**config.mk**
```make
export PLATFORM = asap7
export DESIGN_NAME = match_ctrl
export DESIGN_NICKNAME = d
export VERILOG_FILES = /design/src/rtl/match_ctrl.sv
export SDC_FILE = /design/constraint.sdc
export NUM_CORES = 1
export LEC_CHECK = 0
export BUFFER_PORTS_ARGS = -buffer_cell BUFx2_ASAP7_75t_R
export CAP_MARGIN = 0
export CELL_PAD_IN_SITES_DETAIL_PLACEMENT = 1
export CELL_PAD_IN_SITES_GLOBAL_PLACEMENT = 2
export CORE_MARGIN = 1
export CORE_UTILIZATION = 37
export CORNER = BC
export CTS_BUF_LIST = BUFx16f_ASAP7_75t_R
export CTS_CLUSTER_DIAMETER = 30
export DETAILED_ROUTE_END_ITERATION = 7
export GPL_ROUTABILITY_DRIVEN = 0
export PLACE_DENSITY_LB_ADDON = 0.1
export REMOVE_ABC_BUFFERS = 1
export SLEW_MARGIN = 10
export SYNTH_ARGS = -nofsm -noshare
export SYNTH_HDL_FRONTEND = slang
export SYNTH_SLANG_ARGS = --single-unit
```
**constraint.sdc**
```tcl
# times in ps, capacitances in fF
create_clock -name frame_clk -period 320 [get_ports frame_clk]
set_clock_uncertainty 15 [all_clocks]
set_input_delay 64 -clock frame_clk [delete_from_list [all_inputs] [get_ports frame_clk]]
set_output_delay 64 -clock frame_clk [all_outputs]
set_load 5 [all_outputs]
```
**src/rtl/match_ctrl.sv**
```systemverilog
// Match sequencer for head-soccer: gates ball physics, detects goals,
// keeps both scores and the match clock, and reports the winner.
module match_ctrl #(
    parameter int KICKOFF_FRAMES = 120,
    parameter int GOAL_FRAMES    = 90,
    parameter int FRAMES_PER_SEC = 60,
    parameter int MATCH_SECONDS  = 90,
    parameter int WIN_SCORE      = 5,
    parameter int GOAL_X_L       = 8,
    parameter int GOAL_X_R       = 631,
    parameter int GOAL_Y_TOP     = 360
) (
    input  logic       frame_clk,
    input  logic       Reset_n,
    input  logic       Start,
    input  logic [9:0] BallX,
    input  logic [9:0] BallY,
    input  logic [9:0] BallS,
    output logic       BallRst,
    output logic       Freeze,
    output logic [3:0] Score1,
    output logic [3:0] Score2,
    output logic [7:0] TimeLeft,
    output logic [2:0] State,
    output logic [1:0] Winner,
    output logic       GoalFlash
);

    localparam int HOLD_MAX = (KICKOFF_FRAMES > GOAL_FRAMES) ? KICKOFF_FRAMES : GOAL_FRAMES;
    localparam int HW = $clog2(HOLD_MAX + 1);
    localparam int SW = $clog2(FRAMES_PER_SEC + 1);

    typedef enum logic [2:0] {
        S_IDLE      = 3'd0,
        S_KICKOFF   = 3'd1,
        S_PLAY      = 3'd2,
        S_GOAL      = 3'd3,
        S_GAME_OVER = 3'd4
    } state_t;

    state_t        state_reg;
    state_t        state_next;
    logic          start_q_reg;
    logic [HW-1:0] hold_cnt_reg;
    logic [SW-1:0] sub_cnt_reg;

    logic start_rise;
    logic in_play;
    logic goal_l;
    logic goal_r;
    logic goal;
    logic sec_wrap;
    logic hold_zero;
    logic match_done;
    logic restart;
    logic [10:0] ball_right;

    assign start_rise = Start & ~start_q_reg;
    assign in_play    = (state_reg == S_PLAY);
    assign hold_zero  = (hold_cnt_reg == '0);
    assign sec_wrap   = in_play && (sub_cnt_reg == SW'(FRAMES_PER_SEC - 1));
    assign restart    = (state_reg == S_GAME_OVER) && start_rise;

    // 11-bit compare so that BallX+BallS cannot wrap past the right goal line
    assign ball_right = {1'b0, BallX} + {1'b0, BallS};
    assign goal_l     = ({1'b0, BallX} <= 11'(GOAL_X_L)) && ({1'b0, BallY} >= 11'(GOAL_Y_TOP));
    assign goal_r     = (ball_right >= 11'(GOAL_X_R)) && ({1'b0, BallY} >= 11'(GOAL_Y_TOP));
    assign goal       = in_play && (goal_l || goal_r);

    assign match_done = (Score1 >= 4'(WIN_SCORE)) || (Score2 >= 4'(WIN_SCORE)) ||
                        (TimeLeft == 8'd0);

    always_comb begin
        state_next = state_reg;
        case (state_reg)
            S_IDLE:      if (start_rise) state_next = S_KICKOFF;
            S_KICKOFF:   if (hold_zero) state_next = S_PLAY;
            S_PLAY: begin
                // A goal beats the timeout; the clock still ticks that cycle
                if (goal)
                    state_next = S_GOAL;
                else if (sec_wrap && TimeLeft == 8'd1)
                    state_next = S_GAME_OVER;
            end
            S_GOAL:      if (hold_zero) state_next = match_done ? S_GAME_OVER : S_KICKOFF;
            S_GAME_OVER: if (start_rise) state_next = S_KICKOFF;
            default:     state_next = S_IDLE;
        endcase
    end

    always_ff @(posedge frame_clk or negedge Reset_n) begin
        if (!Reset_n) begin
            state_reg    <= S_IDLE;
            start_q_reg  <= 1'b0;
            hold_cnt_reg <= '0;
            sub_cnt_reg  <= '0;
            BallRst      <= 1'b1;
            Freeze       <= 1'b1;
            GoalFlash    <= 1'b0;
            Score1       <= 4'd0;
            Score2       <= 4'd0;
            TimeLeft     <= 8'(MATCH_SECONDS);
            Winner       <= 2'b00;
        end else begin
            start_q_reg <= Start;
            state_reg   <= state_next;
            BallRst     <= (state_next != S_PLAY);
            Freeze      <= (state_next != S_PLAY);
            GoalFlash   <= (state_next == S_GOAL);

            if (state_next == S_KICKOFF && state_reg != S_KICKOFF)
                hold_cnt_reg <= HW'(KICKOFF_FRAMES - 1);
            else if (state_next == S_GOAL && state_reg != S_GOAL)
                hold_cnt_reg <= HW'(GOAL_FRAMES - 1);
            else if ((state_reg == S_KICKOFF || state_reg == S_GOAL) && !hold_zero)
                hold_cnt_reg <= hold_cnt_reg - HW'(1);

            if (restart)
                sub_cnt_reg <= '0;
            else if (in_play)
                sub_cnt_reg <= sec_wrap ? '0 : sub_cnt_reg + SW'(1);

            if (restart)
                TimeLeft <= 8'(MATCH_SECONDS);
            else if (sec_wrap && TimeLeft != 8'd0)
                TimeLeft <= TimeLeft - 8'd1;

            if (restart) begin
                Score1 <= 4'd0;
                Score2 <= 4'd0;
            end else if (goal) begin
                if (goal_l) begin
                    if (Score2 != 4'd15) Score2 <= Score2 + 4'd1;
                end else begin
                    if (Score1 != 4'd15) Score1 <= Score1 + 4'd1;
                end
            end

            if (restart)
                Winner <= 2'b00;
            else if (state_next == S_GAME_OVER && state_reg != S_GAME_OVER)
                Winner <= (Score1 > Score2) ? 2'b01 : (Score2 > Score1) ? 2'b10 : 2'b11;
        end
    end

    assign State = state_reg;

endmodule

```
* After elaboration in Yosys (flattened, before gate mapping)
Index checks and enable logic that the tools add are counted.
** Word-level totals
- Bits in registers :: 37
- Logic and storage cells :: 99
** Operators by class
- Add/sub/neg operators :: 6
- Order comparisons :: 7
- Equality and inequality tests :: 16
- Muxes and demuxes :: 27
- Bitwise logic cells :: 2
- Reductions and logical operators :: 31
** Operators by type and width (number)
- 4-bit two-way mux :: 8
- 7-bit two-way mux :: 3
- 3-bit two-way mux :: 6
- 6-bit two-way mux :: 3
- 8-bit two-way mux :: 2
- 2-bit nonzero test :: 7
- 3-bit case mux with 4 select lines :: 1
- 10-bit by 10-bit adder with 11-bit output :: 1
- 11-bit by 10-bit greater-or-equal comparator with 1-bit output, second input constant :: 1
- 1-bit logical AND :: 11
- 10-bit by 9-bit greater-or-equal comparator with 1-bit output, second input constant :: 1
- 10-bit by 4-bit less-or-equal comparator with 1-bit output, second input constant :: 1
- 3-bit by 2-bit == test with 1-bit output, second input constant :: 3
- 4-bit by 1-bit adder with 4-bit output, second input constant :: 2
- 8-bit by 1-bit == test with 1-bit output, second input constant :: 1
- 4-bit by 3-bit greater-or-equal comparator with 1-bit output, second input constant :: 2
- 4-bit greater-than comparator :: 2
- 8-bit zero test :: 1
- 4-bit inequality test, second input constant :: 2
- 8-bit nonzero test :: 1
- 8-bit by 1-bit subtractor with 8-bit output, second input constant :: 1
- 7-bit zero test :: 1
- 7-bit by 1-bit subtractor with 7-bit output, second input constant :: 1
- 6-bit by 1-bit adder with 6-bit output, second input constant :: 1
- 17 further kinds :: 26

* Depth between registers and ports, before layout
Gate-level depths: netlist of run 1.
- Depth after elaboration :: 11
- Gate-level depth with buffers :: 11

* Worst setup path before layout of run 1
No wires, ideal clock.
- Kind :: input -> register
- Start :: input port BallS[6]
- End :: register Score1[1]
- Data arrival time :: 275.3 ps
- Required time :: 290.4 ps
- Slack :: 15.1 ps
- Stages :: 10
- Buffers on the path :: 1
- Cell sequence :: BUFx2 -> XOR2x2 -> AND3x1 -> NAND2x1 -> AND5x1 -> NOR3x1 -> AO211x2 -> AOI211x1 -> XNOR2x2 -> AND2x2
** On the way
- Longest elaborated chain between the ends :: 7
** RTL lines
- start, declared :: line 18 : input logic [9:0] BallS,
- 10-bit by 10-bit adder with 11-bit output :: line 65 : assign ball_right = {1'b0, BallX} + {1'b0, BallS};
- 11-bit by 10-bit greater-or-equal comparator with 1-bit output :: line 67 : assign goal_r = (ball_right >= 11'(GOAL_X_R)) && ({1'b0, BallY} >= 11'(GOAL_Y_TOP));
- 1-bit logical AND :: line 67
- 1-bit logical OR :: line 68 : assign goal = in_play && (goal_l || goal_r);
- 1-bit logical AND :: line 68
- 2-bit nonzero test (no line)
- 3-bit AND reduction (no line)
- end signal, assigned :: line 135 : if (Score1 != 4'd15) Score1 <= Score1 + 4'd1;
- end, declared :: line 21 : output logic [3:0] Score1,
Every way passes these cells.
A chain may end at the register's enable or synchronous reset.

* Worst setup path after layout of run 1
- Start :: input port BallX[1]
- End :: register Score1[2]
** On the way
- Longest elaborated chain between the ends :: 7
- Elaborated cells on any way between the ends :: 10
- Those cells by class :: 1 x add/sub; 2 x order compare; 1 x eq/ne; 6 x reduce/logical
** RTL lines
- start, declared :: line 16 : input logic [9:0] BallX,
- 10-bit by 10-bit adder with 11-bit output :: line 65
- 11-bit by 10-bit greater-or-equal comparator with 1-bit output :: line 67
- 1-bit logical AND :: line 67
- 1-bit logical OR :: line 68
- 1-bit logical AND :: line 68
- 2-bit nonzero test (no line)
- 3-bit AND reduction (no line) (*)
Every way passes the cells marked *; elsewhere a longest branch is shown, timed or not.

==> impl_metrics.json, run 1 <==
{
  "diodes": 0,
  "dr.first_iter.drc_count": 62,
  "crit_path_frequent_cell": "AO21x1",
  "core_um2": 107,
  "critPathMaxStageDelay_ps": 23,
  "start_util_pct": 38.1,
  "cts_tree": "built",
  "critPathKind": "in -> reg",
  "cp.arrival_ps": 285,
  "clk_root_buffer_cell": "BUFx16f",
  "drt-m2-wl_um": 359,
  "hold_path.class": "in -> reg",
  "path_clk_slew_ps": 9,
  "clk_path_buf_depth": 2,
  "syn_area_um2": 41.0,
  "period_share_pct": 88.4,
  "tightest_slew_ps": 94.1,
  "drive_above_1_share_pct": 40.0,
  "antenna_left": 0,
  "fp.dieArea_um2": 157,
  "hold_start": "Start",
  "dr.max_layer_used": "M5",
  "cpMaxStageDelayCell": "AO21x1",
  "ys_warn_count": 1,
  "die_w_um": 12.5,
  "io_buffers": 53,
  "grt_pass1_wl_mm": 1.41,
  "hold_buffers": 0,
  "crit_required_ps": 322,
  "crit_buf_inv": 2,
  "crit_chain": "BUFx2 -> AO22x1 -> AO21x1 -> AO21x1 -> AO21x1 -> XNOR2x2 -> AO211x2 -> AOI211x1 -> BUFx3 -> AOI21x1 -> OA21x2",
  "wl_per_cell_um": 1.80,
  "wl_m3_um": 411,
  "critPathTopFamily": "compound AO/OA/AOI/OAI gates",
  "reg2regPathDepth": 9,
  "whs_endpoint": "start_q_reg$_DFF_PN0_",
  "cts.sinks": 37,
  "ir_worst_vdd_mv": 5.60,
  "m4_length_um": 54,
  "area_growth_pct": 24.5,
  "nets": 432,
  "cts_resized": 0,
  "drv_cap": 0,
  "p_leak_nw": 30.0,
  "fin_tns_setup_ps": 0,
  "worst_hold_slack_ps": 20.0,
  "cts_buffers": 5,
  "drc": 0,
  "ys_ff_latch": 37,
  "fmax_ghz": 3.53,
  "overflow": 0,
  "largest_register_ffs": 8,
  "grt_pass1_vias": 3115,
  "via_per_inst": 6.42,
  "setup-violations-final": 0,
  "die_h_um": 12.5,
  "slew_viol_final": 0,
  "io_pins": 57,
  "hold_viol_final": 0,
  "relSlewSlack_pct": 70.6,
  "worstReg2RegEnd": "hold_cnt_reg[6]$_DFFE_PN0P_",
  "firstDrtPassIters": 2,
  "n_fill_cell": 750,
  "r2r_slack_ps": 44,
  "h-tree-depth": 2,
  "power_density_nw_per_um2": 16400,
  "status": "complete, no violations",
  "grt_setup_unrepaired": "no",
  "clk_latency_ps": 33,
  "multi_input_area_um2": 24.8,
  "avgSynthCellArea_um2": 0.137,
  "cp_max_fo": 4,
  "post_cts.repair.setup_buffers": 0,
  "wl_um": 859,
  "rows": 38,
  "vias": 3054,
  "reg2reg_from": "hold_cnt_reg[1]$_DFFE_PN0P_",
  "dpl.hpwl_um": 697,
  "grt_usage_pct": 7.03,
  "critPathCaptureType": "flip-flop",
  "start_kind": "input pin",
  "critical_path_depth": 11,
  "postSynthCellCount": 298,
  "fin_crit_ps": 283,
  "synth_cell_types": 37,
  "seq_area_frac_synth_pct": 34.2,
  "grt_max_degree": 26,
  "register_area_um2": 14.0,
  "hold_path_depth": 1
}
==> metrics by stage <==
step                instances  worst slack [ps]  util [%]  power, mW  area, um^2
detailed placement        468              4.31      45.7      0.613        49.1
finish                    476              37.0      47.4      0.838        51.0
global route              476              29.7      47.4      0.866        51.0
floorplan                 327              18.1         -      0.530        41.9
CTS                       476              36.2      47.4      0.842        51.0
global placement          468              6.61      45.7      0.609        49.1
==> Yosys cell counts <==
| cell | n | area, um^2 |
|---|---|---|
| DFFASRHQNx1 | 37 | 14.0 |
| INVx1 | 35 | 1.53 |
| AO21x1 | 26 | 2.27 |
| AND2x2 | 19 | 1.66 |
| AND3x1 | 19 | 1.66 |
| NAND2x1 | 16 | 1.40 |
| AOI21x1 | 13 | 1.52 |
| NOR2x1 | 12 | 1.05 |
| XNOR2x2 | 12 | 1.92 |
| OR2x2 | 11 | 0.962 |
| XOR2x2 | 11 | 1.76 |
| OR3x1 | 9 | 0.787 |
| OA211x2 | 8 | 0.933 |
| OA21x2 | 8 | 0.816 |
| AND4x1 | 6 | 0.612 |
| BUFx2 | 6 | 0.437 |
| AO221x1 | 5 | 0.729 |
| MAJx2 | 5 | 0.656 |
| OR4x1 | 5 | 0.510 |
| AOI211x1 | 4 | 0.700 |
| OAI21x1 | 4 | 0.467 |
| AO211x2 | 3 | 0.700 |
| AO32x1 | 3 | 0.350 |
| NOR3x1 | 3 | 0.481 |
| AND5x2 | 2 | 0.583 |
| AO22x1 | 2 | 0.262 |
| AO31x2 | 2 | 0.467 |
| AO33x2 | 2 | 0.292 |
| NAND3x1 | 2 | 0.321 |
| AND3x2 | 1 | 0.102 |
| AND3x4 | 1 | 0.204 |
| AND5x1 | 1 | 0.117 |
| BUFx6f | 1 | 0.146 |
| NAND2x2 | 1 | 0.146 |
| OA22x2 | 1 | 0.146 |
| TIEHIx1 | 1 | 0.0437 |
| XNOR2x1 | 1 | 0.175 |
==> worst max path at each step <==
| stage | start | end | slack, ps |
|---|---|---|---|
| floorplan | BallX[0] | Score1[1]$_DFFE_PN0P_ | 18 |
| global placement | BallX[1] | Score1[2]$_DFFE_PN0P_ | 7 |
| detailed placement | BallX[1] | Score1[2]$_DFFE_PN0P_ | 4 |
| CTS | BallX[1] | Score1[2]$_DFFE_PN0P_ | 36 |
| global route | BallX[1] | Score1[2]$_DFFE_PN0P_ | 30 |
| finish | BallX[1] | Score1[2]$_DFFE_PN0P_ | 37 |
==> power breakdown <==
part	switching (mW)	internal, mW	leakage, nW
Combinational	0.173	0.176	23.9
Clock	0.0816	0.147	1.81
Sequential	0.0542	0.205	4.27
Total	0.309	0.529	30.0
==> layer usage <==
| layer | vias to the layer above | global-route usage, % |
|---|---|---|
| M6 | 0 | 0 |
| M3 | 108 | 13.9 |
| M4 | 35 | 2.37 |
| M1 | 1208 | - |
| M2 | 1703 | 16.1 |
| M7 | - | 0 |
| M5 | 0 | 2.10 |
==> final cells by class <==
class,count,area share (%)
clock buffer,5,3.15
clock inverter,3,0.486
inverter,35,3.00
multi-input combinational,218,48.6
sequential,37,27.5
tap,76,4.35
tie,37,3.17
timing repair buffer,65,9.75
==> cells in the final DEF, fill, tap and decap left out, types with 2 or more instances in the layout <==
cell | netlist | routed
OAI21x1 | 4 | 4
AOI211x1 | 4 | 4
OR3x1 | 9 | 9
MAJx2 | 5 | 5
AO22x1 | 2 | 2
AO211x2 | 3 | 3
XOR2x2 | 11 | 11
NAND3x1 | 2 | 2
OR4x1 | 5 | 5
NOR3x1 | 3 | 3
AO32x1 | 3 | 3
OA21x2 | 8 | 8
TIEHIx1 | 1 | 37
NAND2x1 | 16 | 16
AND4x1 | 6 | 6
BUFx16f | 0 | 5
INVx1 | 35 | 35
OA211x2 | 8 | 8
AO221x1 | 5 | 5
AO21x1 | 26 | 26
AO33x2 | 2 | 2
AND2x2 | 19 | 19
AND5x2 | 2 | 2
OR2x2 | 11 | 11
DFFASRHQNx1 | 37 | 37
BUFx3 | 0 | 11
XNOR2x2 | 12 | 12
AO31x2 | 2 | 2
BUFx2 | 6 | 53
AOI21x1 | 13 | 13
AND3x1 | 19 | 19
NOR2x1 | 12 | 12
==> kinds of logic after synthesis <==
family                   after synthesis  synth area share (%)
flip-flops                            37                  34.2
XOR/XNOR                              24                  9.43
other                                  1                 0.107
adder cells (fa/ha/maj)                5                  1.60
buffers and inverters                 42                  5.16
AND/OR/NAND/NOR                      108                  25.9
AO/OA/AOI/OAI                         81                  23.6
==> worst register-to-register path: stages (launching register included) <==
cell and delay, ps:
DFFASRHQNx1 52, AND3x4 30, AND5x2 27, AND2x2 20
AOI21x1 9, AO33x2 27, AND3x1 27, AND3x1 23
XNOR2x2 22, AO21x1 11
(Power assumes the default switching activity.)
==> run 2, diff against run 1 <==
BUFFER_PORTS_ARGS = -buffer_cell BUFx3_ASAP7_75t_R   (was -buffer_cell BUFx2_ASAP7_75t_R)
CORE_UTILIZATION = 40   (was 37)
clock period = 370 ps   (was 320 ps; I/O delays follow)
==> run 2 against run 1 <==
Against the previous run: utilization is 2.9 points higher; largest power group unchanged; setup slack better by 29 ps; via count is 3.8% lower; die area is 6.3% lower.
==> impl_metrics.json, run 2 (synthesis results as in run 1) <==
{
  "critPathCaptureType": "flip-flop",
  "io_pins": 57,
  "grt_pass1_wl_mm": 1.37,
  "rows": 37,
  "hold_buffers": 0,
  "relSlewSlack_pct": 71.9,
  "cp.arrival_ps": 305,
  "io_buffers": 53,
  "final_common_cell": "BUFx3",
  "grt_max_degree": 38,
  "path_clk_slew_ps": 8,
  "clk_latency_ps": 32,
  "post_cts.repair.setup_buffers": 0,
  "hold_viol_final": 0,
  "power_density_nw_per_um2": 14100,
  "reg2reg_from": "TimeLeft[2]$_DFFE_PN0P_",
  "layout.cells.non_filler": 462,
  "firstDrtPassIters": 4,
  "largest_register_ffs": 8,
  "drive_above_1_share_pct": 37.9,
  "start_util_pct": 40.8,
  "final_core_util_pct": 50.3,
  "antenna_left": 0,
  "core_um2": 100,
  "hold_path.class": "in -> reg",
  "worstReg2RegEnd": "hold_cnt_reg[6]$_DFFE_PN0P_",
  "fin_crit_ps": 304,
  "area_growth_pct": 23.4,
  "wl_per_cell_um": 1.74,
  "cts.sinks": 37,
  "status": "complete, no violations",
  "cts_buffers": 5,
  "hold_path_depth": 1,
  "p_leak_nw": 30.0,
  "period_share_pct": 82.2,
  "reg2regPathDepth": 9,
  "drv_cap": 0,
  "start_kind": "input pin",
  "cts_resized": 0,
  "power_uw": 710,
  "nets": 420,
  "fmax_ghz": 3.29,
  "hold_start": "Start",
  "dp_slack_ps": 34.5,
  "whs_endpoint": "start_q_reg$_DFF_PN0_",
  "drc": 0,
  "diodes": 0,
  "setup-violations-final": 0,
  "grt_usage_pct": 7.03,
  "via_per_inst": 6.36,
  "slew_viol_final": 0,
  "dp_cells": 454,
  "layout_setup_ws_ps": 65.9,
  "overflow": 0,
  "clk_path_buf_depth": 2,
  "fin_tns_setup_ps": 0,
  "cp_max_fo": 6,
  "wl_um": 804,
  "vias": 2939,
  "die_w_um": 12.1,
  "fp.dieArea_um2": 147,
  "critPathKind": "in -> reg",
  "mostFrequentLayoutCells": "BUFx3, DFFASRHQNx1, TIEHIx1",
  "grt_setup_unrepaired": "no",
  "dr.first_iter.drc_count": 62,
  "clk_root_buffer_cell": "BUFx16f",
  "crit_required_ps": 371,
  "h-tree-depth": 2,
  "die_h_um": 12.1,
  "crit_start": "BallX[1]",
  "dpl.hpwl_um": 661,
  "cts_tree": "built",
  "ir_worst_vdd_mv": 4.83,
  "tightest_slew_ps": 90.1,
  "grt_pass1_vias": 3019,
  "r2r_slack_ps": 75
}
run 2: cell count changes in the layout (fill, tap and decap cells not counted), sizes merged:
cell  delta
BUF     -12
run 2: final cells by class:
cell class,count,area (um^2)
tie,37,1.62
clock buffer,5,1.60
multi-input combinational,218,24.8
timing repair buffer,53,4.64
sequential,37,14.0
clock inverter,3,0.175
fill,693,49.8
inverter,35,1.53
tap,74,2.16
run 2: report_power, final:
group | switching (mW) | leakage [nW] | internal (mW) | total [mW]
combinational | 0.143 | 24.0 | 0.150 | 0.293
sequential | 0.0489 | 4.27 | 0.178 | 0.227
clock | 0.0649 | 1.73 | 0.126 | 0.190
run 2: layer usage:
layer	wire, um	track usage, %	up-vias	share of wire [%]
M5	26	2.07	0	3.2
M1	-	-	1184	-
M6	0	0	0	0
M4	61	2.67	33	7.6
M2	292	14.0	1602	36
M3	424	15.4	120	53
M7	0	0	-	0
run 2: stage by stage:
step | hold WS [ps] | area [um^2]
finish | 29.9 | 50.5
global placement | 29.3 | 48.7
CTS | 28.9 | 50.5
floorplan | 27.7 | 41.9
detailed placement | 30.2 | 48.7
global route | 29.0 | 50.5
run 2: critical path: stages:
cell      delay, ps
BUFx3            12
AO22x1           20
AO211x2          27
OA21x2           17
XNOR2x2          24
OR4x1            30
AO211x2          27
AOI211x1         29
XNOR2x2          29
AND2x2           14
run 2: how the worst max path moves through the flow:
stage / end / slack (ps) / depth (start not counted)
CTS: Score1[1]$_DFFE_PN0P_ / 66 / 10
global placement: Score1[1]$_DFFE_PN0P_ / 36 / 10
detailed placement: Score1[1]$_DFFE_PN0P_ / 35 / 10
finish: Score1[1]$_DFFE_PN0P_ / 66 / 10
global route: Score1[1]$_DFFE_PN0P_ / 60 / 10
floorplan: Score1[1]$_DFFE_PN0P_ / 58 / 9
